$ cat src/rtl/uart_rx_pkg.sv
// Shared definitions for the UART receiver: FSM state encoding, oversampling
// constants and counter widths.
package uart_rx_pkg;

  localparam int unsigned OVS      = 16;  // s_ticks per bit
  localparam int unsigned MID_TICK = 7;   // tick index of the mid-start-bit check
  localparam int unsigned S_W      = 5;   // tick counter width (stop period up to 32)
  localparam int unsigned N_W      = 3;   // data bit counter width

  typedef enum logic [1:0] {
    IDLE  = 2'b00,
    START = 2'b01,
    DATA  = 2'b10,
    STOP  = 2'b11
  } rx_state_e;

endpackage

$ cat src/rtl/uart_rx_sync_2ff.sv
// Two-flop synchronizer for an asynchronous single-bit input.
// Ports:
//   clk, rst_n : clock, async active-low reset (flops load RST_VAL)
//   d_i        : asynchronous input
//   q_o        : synchronized output, 2 clk latency
module uart_rx_sync_2ff #(
  parameter logic RST_VAL = 1'b1
) (
  input  logic clk,
  input  logic rst_n,
  input  logic d_i,
  output logic q_o
);

  logic meta_q;
  logic sync_q;

  always_ff @(posedge clk or negedge rst_n) begin
    if (!rst_n) begin
      meta_q <= RST_VAL;
      sync_q <= RST_VAL;
    end else begin
      meta_q <= d_i;
      sync_q <= meta_q;
    end
  end

  assign q_o = sync_q;

endmodule

$ cat src/rtl/uart_rx.sv
// UART receive sequencer. Oversamples the serial line at 16x baud (s_tick),
// confirms the start bit at mid-bit, samples DBIT data bits LSB first at
// mid-bit, checks the stop level and presents the word with a 1-clk strobe.
// Ports:
//   clk, rst_n   : clock, async active-low reset
//   rx           : serial line, asynchronous, idle high
//   s_tick       : 1-clk pulse at 16x baud
//   dout         : last received word (held until next completion)
//   rx_done_tick : 1-clk pulse one clk after the final stop tick
//   frame_err    : stop level was low on the last completed frame
module uart_rx
  import uart_rx_pkg::*;
#(
  parameter int unsigned DBIT    = 8,
  parameter int unsigned SB_TICK = 16
) (
  input  logic            clk,
  input  logic            rst_n,
  input  logic            rx,
  input  logic            s_tick,
  output logic [DBIT-1:0] dout,
  output logic            rx_done_tick,
  output logic            frame_err
);

  rx_state_e       state_q;
  logic [S_W-1:0]  s_q;
  logic [N_W-1:0]  n_q;
  logic [DBIT-1:0] b_q;
  logic [DBIT-1:0] dout_q;
  logic            done_q;
  logic            ferr_q;
  logic            rx_s;

  uart_rx_sync_2ff #(.RST_VAL(1'b1)) u_sync (
    .clk   (clk),
    .rst_n (rst_n),
    .d_i   (rx),
    .q_o   (rx_s)
  );

  // Receive sequencer; only the IDLE exit ignores s_tick.
  always_ff @(posedge clk or negedge rst_n) begin
    if (!rst_n) begin
      state_q <= IDLE;
      s_q     <= '0;
      n_q     <= '0;
      b_q     <= '0;
      dout_q  <= '0;
      done_q  <= 1'b0;
      ferr_q  <= 1'b0;
    end else begin
      done_q <= 1'b0;
      case (state_q)
        IDLE: begin
          if (!rx_s) begin
            state_q <= START;
            s_q     <= '0;
          end
        end
        START: begin
          if (s_tick) begin
            if (s_q == S_W'(MID_TICK)) begin
              // Line must still be low at mid-start-bit, else it was a glitch.
              if (!rx_s) begin
                state_q <= DATA;
                s_q     <= '0;
                n_q     <= '0;
              end else begin
                state_q <= IDLE;
              end
            end else begin
              s_q <= s_q + S_W'(1);
            end
          end
        end
        DATA: begin
          if (s_tick) begin
            if (s_q == S_W'(OVS - 1)) begin
              s_q <= '0;
              b_q <= {rx_s, b_q[DBIT-1:1]};
              if (n_q == N_W'(DBIT - 1)) begin
                state_q <= STOP;
              end else begin
                n_q <= n_q + N_W'(1);
              end
            end else begin
              s_q <= s_q + S_W'(1);
            end
          end
        end
        STOP: begin
          if (s_tick) begin
            if (s_q == S_W'(SB_TICK - 1)) begin
              state_q <= IDLE;
              dout_q  <= b_q;
              ferr_q  <= ~rx_s;
              done_q  <= 1'b1;
            end else begin
              s_q <= s_q + S_W'(1);
            end
          end
        end
        default: state_q <= IDLE;
      endcase
    end
  end

  assign dout         = dout_q;
  assign rx_done_tick = done_q;
  assign frame_err    = ferr_q;

endmodule
$ cat config.mk
export PLATFORM = ihp-sg13g2
export DESIGN_NAME = uart_rx
export DESIGN_NICKNAME = d
export VERILOG_FILES = /design/src/rtl/uart_rx_pkg.sv /design/src/rtl/uart_rx_sync_2ff.sv /design/src/rtl/uart_rx.sv
export SDC_FILE = /design/constraint.sdc
export NUM_CORES = 1
export LEC_CHECK = 0
export BUFFER_PORTS_ARGS = -buffer_cell sg13g2_buf_2
export CORE_UTILIZATION = 47
export DETAILED_ROUTE_END_ITERATION = 6
export PLACE_DENSITY = 0.76
export SYNTH_ARGS = -nofsm -noshare
export SYNTH_HDL_FRONTEND = slang
export SYNTH_SLANG_ARGS = --single-unit
$ cat constraint.sdc
create_clock -name clk -period 1 [get_ports clk]
set_input_delay 0.05 -clock clk [delete_from_list [all_inputs] [get_ports clk]]
set_output_delay 0.05 -clock clk [all_outputs]
set_load 0.01 [all_outputs]
* After elaboration in Yosys (flattened, before gate mapping) *
Index checks and enable logic that the tools add are counted.

word-level totals
  register bits = 30
  input port bits = 4

operators by class
  add/subtract/negate cells = 2
  eq/ne operators = 17
  mux-type cells = 28
  bitwise operators = 1
  reduce and logical (&&, ||, !) cells = 7

operators by type and width
  kind                                                  number
  two-way mux 5 bit                                     7
  != test 2 bit (second input constant)                 11
  one-hot mux 5 bit (4 select lines)                    1
  two-way mux 2 bit                                     9
  two-way mux 3 bit                                     6
  one-hot mux 2 bit (4 select lines)                    1
  AND reduction 8 bit                                   1
  AND reduction 7 bit                                   1
  one-hot mux 3 bit (2 select lines)                    1
  AND reduction 3 bit                                   2
  adder 5 x 1 -> 5 bit (second input constant)          1
  equality test 5 x 3 -> 1 bit (second input constant)  1
  equality test 5 x 4 -> 1 bit (second input constant)  1
  equality test 2 bit (second input constant)           2
  AND reduction 4 bit                                   1
  adder 3 x 1 -> 3 bit (second input constant)          1
  equality test 3 bit (second input constant)           1
  two-way mux 1 bit                                     3
  equality test 2 x 1 -> 1 bit (second input constant)  1
  zero test 2 bit                                       1
  nonzero test 2 bit                                    1
  NOT 1 bit                                             1

* Depth between registers and ports, before layout *
Gate-level depths: netlist (run 1).

  word-level depth = 5
  gate-level depth with buffers = 6
  depth with buffers taken out = 4

* Modules after synthesis *
Synthesis (run 1) repeated with hierarchy kept, for this count alone.

second synthesis, totals
  cell total of the unflattened synthesis = 132
  area, all modules = 2629.0 µm²

by module, submodules not included
  module            times used  cells an instance  area an instance (µm²)
  uart_rx           1           128                2516.5
  uart_rx_sync_2ff  1           4                  112.5

* Worst setup path after synthesis (run 1) *
No wires, ideal clock.

  path type = register to register
  start = reg s_q[0]
  end = reg dout_q[0], in the netlist dout[0]
  arrival time = 0.934 ns
  slack = -0.052 ns
  cell stages (with the launch flop) = 7
  path buffers = 2
  period minus slack after synthesis = 1.052 ns
  path through = dfrbpq_1 -> and4_1 -> buf_8 -> nand3_1 -> or2_1 -> buf_8 -> mux2_1

on the way
  word-level cells in the longest chain between the ends = 2

ends and longest elaborated chain
  item                                  line            source
  from (decl)                           uart_rx.sv:27   logic [S_W-1:0] s_q;
  from (signal assigned)                uart_rx.sv:73   s_q <= s_q + S_W'(1);
  from (signal assigned)                uart_rx.sv:88   s_q <= s_q + S_W'(1);
  from (signal assigned)                uart_rx.sv:100  s_q <= s_q + S_W'(1);
  equality test 5 x 4 -> 1 bit          uart_rx.sv:94   if (s_q == S_W'(SB_TICK - 1)) begin
  AND reduction 3 bit (no source line)  -
  to (signal assigned)                  uart_rx.sv:96   dout_q <= b_q;
  to (decl)                             uart_rx.sv:30   logic [DBIT-1:0] dout_q;

Every way passes these cells.
A chain may end at the register's enable or synchronous reset.

* Worst setup path after layout (run 1) *
  start = reg state_q[0]
  end = reg s_q[0]

on the way
  word-level cells in the longest chain between the ends = 3

ends and longest elaborated chain
  item                                                                 line           source
  from (decl)                                                          uart_rx.sv:26  rx_state_e state_q;
  from (signal assigned)                                               uart_rx.sv:45  state_q <= IDLE;
  from (signal assigned)                                               uart_rx.sv:57  state_q <= START;
  from (signal assigned)                                               uart_rx.sv:66  state_q <= DATA;
  equality test 2 bit or equality test 2 x 1 -> 1 bit (tied branches)  uart_rx.sv:54  case (state_q)
  != test 2 bit (no source line)                                       -
  AND reduction 4 bit (no source line)                                 -

Several ways; a longest one is shown, not always the timed one.

==> results of run 1 <==
-- power groups by stage --
stage / clock (mW) / sequential [mW] / combinational [mW]
after CTS: 0.709 / 1.89 / 0.634
after global routing: 0.767 / 1.92 / 0.835
after detailed placement: 0 / 1.91 / 0.596
after floorplan: 0 / 1.90 / 0.408
after global placement: 0 / 1.90 / 0.580
final: 0.691 / 1.90 / 0.754
-- path summary, 6_finish.rpt --
path                         endpoint  slack, ps  cells after the start
setup / recovery               s_q[0]         10                      5
hold reg to reg            u_sync.q_o        200                      0
max in group asynchronous      s_q[2]        650                      2
hold / removal                 s_q[0]         40                      1
setup reg to reg               s_q[0]         10                      5
min in group clk               s_q[1]        180                      3
-- worst register-to-register path, stage delays in order (launching register included) --
cell,delay (ps)
dfrbpq_2,210
buf_8,80
and2_1,90
nand4_1,180
a221oi_1,200
a21o_1,110
-- sequential cells by signal, summed over array words and instances (netlist names) --
name	count
rx_done_tick	1
dout	8
u_sync.meta_q	1
state_q	2
b_q	8
n_q	3
s_q	5
u_sync.q_o	1
frame_err	1
-- kinds of logic after synthesis --
logic type             count (synthesis)  share of synthesized area [%]
multiplexers                          17                           12.0
AO/OA/AOI/OAI                         23                           9.47
flip-flops                            30                           57.2
buffers and inverters                 16                           5.30
AND/OR/NAND/NOR                       44                           16.0
-- metal layers --
metal	up-vias	global-route usage [%]	wire length (um)
Metal5	-	0	0
Metal2	502	14.0	2300
Metal3	49	7.46	1690
Metal4	0	0.202	297
Metal1	596	-	-
-- metrics by stage --
step / cell area [um^2] / hold slack, ps / utilization [%] / TNS [ps] / instances
global route: 3170 / 25.2 / 60.1 / -549 / 189
floorplan: 2570 / 101 / - / -90.2 / 130
detailed placement: 2820 / 161 / 53.4 / -32.6 / 160
global placement: 2820 / 160 / 53.4 / 0 / 160
CTS: 3040 / 34.4 / 57.6 / -0.420 / 179
finish: 3170 / 40.7 / 60.1 / 0 / 189
-- timing repair --
item | in CTS | in global routing
pin swaps | 5 | 12
endpoints found under the setup margin | 12 | 23
hold endpoints to repair | 1 | 0
setup buffers | 2 | 10
resized for setup | 5 | 12
hold buffers | 1 | 0
-- layout make-up --
class                      count  area (um^2)
sequential                    30         1480
clock inverter                 2         10.9
fill                         261         2100
clock buffer                  14          167
multi-input combinational     84          976
inverter                      10         54.4
timing repair buffer          49          483
-- layout by cell type (no fill, tap or decap), types with 3 or more instances in the layout --
cell type / netlist / final
buf_1: 1 / 26
dfrbpq_1: 30 / 25
buf_2: 3 / 21
mux2_1: 17 / 17
inv_1: 10 / 12
buf_4: 0 / 11
o21ai_1: 10 / 10
nand2_1: 8 / 8
nand3_1: 7 / 7
nand4_1: 5 / 5
dfrbpq_2: 0 / 5
nor2_1: 6 / 4
a21oi_1: 4 / 4
a21o_1: 4 / 4
buf_8: 2 / 4
nor2b_2: 1 / 3
or2_1: 3 / 3
and2_1: 3 / 3
a221oi_1: 3 / 3
==> run summary, run 1 <==
The layout cell share with drive strength beyond 1 is 24.3%. The total via count after detailed routing came out at 1147. The number of buffers and inverters on the critical path is 1.

The final count of pins violating max slew was 0. The commonest cells after synthesis are dfrbpq_1 (30), mux2_1 (17), inv_1 (10), o21ai_1 (10), nand2_1 (8). STA puts the critical path data arrival time at 1080 ps. The sequential-to-total area share from yosys stat came out at 57.2%. The critical path is of the reg2reg type. For this configuration, the core starts out at a cell density of 48.7%. The internal power is 2.62 mW. The final antenna-violating net count is 0. The net switching power figure came out at 0.732 mW. The static power due to leakage came out at 153 nW. The flip-flop and latch count after synthesis is 30. At the pin with the least slew margin, the transition time is 245 ps. Prior to clock tree synthesis, the placed netlist has a worst setup slack of -16.8 ps. The category of cells accounting for the largest share of critical-path delay is compound AO/OA/AOI/OAI gates.

The post-detailed-route DRC marker count came out at 0. The HPWL after detailed placement is 3.07 mm. The clock tree skew after final layout is 7.86 ps.

The average size of a mapped cell is 19.7 um^2. After the first detailed-routing iteration, the DRC count stood at 155. The number of nets in the synthesized netlist is 134. The total overflow left after global routing is 0. The worst setup path is captured at a register.

The predominant post-synthesis flop cell is dfrbpq_1. The floorplan step set the die width to 109 um. The net count reported at finish came out at 188. The overall die area came out at 11900 um^2. The power density of the placed cells is 1060 nW/um^2. Entering global routing, the biggest net connects 9 pins. Traced cell by cell, the critical path runs through buf_8 -> and2_1 -> nand4_1 -> a221oi_1 -> a21o_1. The maximum achievable frequency is 1.01 GHz. The netlist area before placement came out at 2570 um^2.

The site row count is 19. Dividing the detail-routed wire length by the instance count gives 22.7 um. The slack of the critical path is 9.60 ps. In this run the critical register-to-register path is launched from state_q[0]. The most common cell in the synthesized netlist is dfrbpq_1.

The core box area is 5270 um^2. The largest single stage delay on the critical path is 210 ps. The largest total area in the synthesized netlist belongs to dfrbpq_1. TritonCTS built the clock tree.

Setup repair after global routing could not meet its margin everywhere. The number of distinct library cells after synthesis came out at 25. The critical-path cell with the highest stage delay is dfrbpq_2. The number of I/O port buffers is 13.

The relative contribution of the clock network to total power is 20.6%. The largest fanout on the critical path is 4. The sum of internal, switching and leakage power is 3.35 mW. The final-report setup violation count came out at 0.

The portion of synthesized cell area occupied by the leading cell type is 57.2%. The first global-routing pass estimated 6.77 mm of wire. The final critical delay including setup and external delays came out at 990 ps. The final antenna diode count is 0. At the end of routability-driven placement, the weighted congestion stood at 0.499. The die height is 109 um. The area growth from synthesis to layout is 23.5%. The overall routing resource usage came out at 5.19%. The vias per cell came out at 6.07. The share of the cycle needed by the critical path after routing came out at 99.0%. The total CTS buffers came out at 9.

The worst IR drop on VDD came out at 0.0204 V. For this run, the number of Yosys warnings is 1. Wires add up to 4.28 mm. Of the total power, registers draw 56.9%.

The combinational cell fraction of total power is 22.5%. The via count of the first global-routing pass is 1083. The launch point of the worst path is state_q[0]. STA classifies the critical path startpoint as a register. The clock latency reported for the late side of the worst-skew pair came out at 210 ps. Across the run, the number of max-cap violations was 0. For this design the top-level I/O count stands at 14.

The switching portion of total power is 21.9%. The hold violation total from the final report was 0. The number of antenna violations at the first check in global routing is 0. The well-tap cell count is 0. The clock passes through at most 2 buffers. Clock-pin slew was measured on the worst setup and hold paths at 40 ps.

The number of optimization iterations in the first detailed-route pass is 4. The flow ran to the end, and the final reports show no timing, DRC or antenna violations. The TritonCTS sink count came out at 30.

The critical path required time came out at 1090 ps. The clock tree root buffer cell is buf_4. The max-fanout violation count is 0. The synthesized instance count is 130. The path type of the worst min-delay path is in2async. The worst slew margin relative to its limit came out at 90.2%. By area the synthesized netlist is led by dfrbpq_1 (57%), mux2_1 (12%), o21ai_1 (3.5%). The H-tree was split into 3 levels.
Note: power is estimated with default switching activity, not from simulation.
==> run 2, diff against run 1 <==
- HOLD_SLACK_MARGIN: default -> 0.05
==> run 2 against run 1 <==
Core utilization increased by 0.31 points. Wire length increased by 0.16%. Cell area increased by 0.52%. Critical path depth unchanged. Clock power about the same. Die area unchanged. Combinational power about the same. Highest routed layer unchanged.
==> run summary, run 2 (synthesis results as in run 1) <==
The TritonCTS sink count is 30 (unchanged). The final antenna-violating net count is 0 (unchanged). The power density of the placed cells came out at 1050 nW/um^2 (-0.44%). The final-report setup violation count came out at 0 (unchanged). The count of routing violations after the opening detailed-route iteration is 134 (-14%). The final weighted congestion of routability-driven global placement came out at 0.499 (unchanged).

The relative contribution of the clock network to total power came to 20.6% (about the same). The number of cells in the design after placement came out at 160 (unchanged). The number of antenna violations at the first check in global routing came out at 0 (unchanged). The final antenna diode count came out at 0 (unchanged). The total CTS buffers is 9 (unchanged). The total length of routed wires is 4.29 mm (+0.16%). The final-layout fill cell count came to 260 (-0.38%). The commonest non-fill, non-tap cell in the layout is buf_1. The internal power came out at 2.62 mW (about the same). The total grt overflow was 0 (unchanged).

The I/O pin total came out at 14 (unchanged). The number of I/O port buffers came out at 13 (unchanged). The final count of pins violating max slew came out at 0 (unchanged). The minimum hold slack is 176 ps (+136 ps). Setup repair after global routing could not meet its margin everywhere. The die height is 109 um (unchanged).

The slack of the critical path is 9.60 ps (-0.00300 ps). The worst IR drop on VDD came out at 0.0204 V (about the same). The detailed-placement wirelength estimate is 3.07 mm (unchanged).

The maximum achievable frequency was 1.01 GHz (unchanged). The portion of total power attributed to sequential cells is 56.8% (about the same). In the layout the commonest cells are buf_1 (26), dfrbpq_1 (25), buf_2 (21). The combinational cell fraction of total power is 22.6% (about the same). The worst slack at placement is -16.8 ps (unchanged). The first-pass GRT wire length is 6.78 mm (+0.21%). TritonCTS built the clock tree. The via count of the first global-routing pass came out at 1089 (+0.55%). The core box area is 5270 um^2 (unchanged). The worst setup path is captured at a register. The clock tree skew after final layout came out at 7.82 ps (-0.0394 ps). STA classifies the critical path startpoint as a register.

The largest net degree at the start of global routing is 9 (unchanged). The post-detailed-route DRC marker count is 0 (unchanged). The average routed wire per standard cell came out at 22.6 um (-0.36%). The static power due to leakage is 153 nW (-0.51%). The vias per cell came out at 6.06 (-0.18%). The well-tap cell count came out at 0 (unchanged).

The slew at the pin with the worst max-slew slack is 245 ps (-0.000954 ps). The overall die area came out at 11900 um^2 (unchanged). The switching portion of total power was 21.9% (about the same). The worst setup path is of the reg2reg kind. The clock slew seen by the registers of the worst setup and hold paths came out at 40 ps (about the same). The area growth from synthesis to final layout is 24.1%. The max-fanout violation count came out at 0 (unchanged).

The layout cell share with drive strength beyond 1 is 24.2% (-0.13 points). The final critical delay including setup and external delays is 990 ps (+0.00300 ps). The utilization after layout came out at 60.4% (+0.31 points). The final standard cell count with taps included and fillers excluded came out at 190 (+0.53%).

The arrival time at the worst endpoint came out at 1080 ps (about the same). The path class of the tightest hold or removal check is in2reg. The number of optimization iterations in the first detailed-route pass came out at 4 (unchanged).

The share of the cycle needed by the critical path after routing is 99.0% (about the same). The number of max-cap violations is 0 (unchanged). The H-tree level count is 3 (unchanged). The width of the chip came out at 109 um (unchanged). The cell sitting at the root of the clock tree is a buf_4. The total via count after detailed routing is 1151 (+0.35%). The flow ran to the end, and the final reports show no timing, DRC or antenna violations.

The overall routing resource usage is 5.19% (+0.0086 points). The worst slew margin relative to its limit is 90.2% (unchanged). The critical path required time came out at 1090 ps (about the same). The site row count is 19 (unchanged). The initial core utilization is 48.7% (unchanged). The buffer depth of the longest clock path was 2 (unchanged). The sum of internal, switching and leakage power is 3.35 mW (about the same). The clock latency reported for the late side of the worst-skew pair is 210 ps (about the same).

The net switching power figure is 0.732 mW (about the same). The largest fanout on the critical path is 4 (unchanged). The hold violation total from the final report is 0 (unchanged). The net count reported at finish came to 189 (+0.53%).
==> run 2: metrics by stage <==
stage	instance area (um^2)	TNS, ps
after global routing	3190	-549
final	3190	0
after CTS	3050	-0.420
after floorplan	2570	-90.2
after global placement	2820	0
after detailed placement	2820	-32.6
==> run 2: what timing repair did <==
action,4_1_cts,5_1_grt
setup buffers,2,10
endpoints found under the hold margin,3,0
pin swaps,5,12
gates resized for setup,5,12
setup endpoints to repair,12,23
hold buffers,2,0
==> run 2: cell type report <==
type / count / area, um^2 / share of cell area [%]
Multi-Input combinational cell: 84 / 976 / 30.6
Clock buffer: 14 / 167 / 5.24
Inverter: 10 / 54.4 / 1.71
Timing Repair Buffer: 50 / 499 / 15.7
Clock inverter: 2 / 10.9 / 0.342
Sequential cell: 30 / 1480 / 46.4
==> run 2: final timing paths <==
path | slack (ps) | cells after the start | start | end
setup reg to reg | 10 | 5 | state_q[0] | s_q[0]
max in group asynchronous | 290 | 3 | rst_n | s_q[2]
hold reg to reg | 200 | 0 | u_sync.meta_q | u_sync.q_o
hold / removal | 180 | 3 | s_tick | s_q[1]
setup / recovery | 10 | 5 | state_q[0] | s_q[0]
min in group asynchronous | 400 | 2 | rst_n | s_q[0]
==> run 2: power by group through the flow <==
stage / clock network, mW / registers [mW] / logic [mW]
2_1_floorplan: 0 / 1.90 / 0.408
3_3_place_gp: 0 / 1.90 / 0.580
3_5_place_dp: 0 / 1.91 / 0.596
4_1_cts: 0.709 / 1.89 / 0.636
5_1_grt: 0.767 / 1.92 / 0.838
6_report: 0.691 / 1.90 / 0.756
==> run 2: layer usage <==
layer,vias to the layer above,share of wire (%),wire length [um],GRT usage (%)
Metal1,598,-,-,-
Metal2,504,54,2300,14.0
Metal3,49,39,1690,7.49
Metal4,0,6.9,297,0.202
Metal5,-,0,0,0
==> run 2: worst max-delay path: stages, from the launching register on <==
cell	delay, ps
dfrbpq_2	210
buf_8	80
and2_1	90
nand4_1	180
a221oi_1	200
a21o_1	110
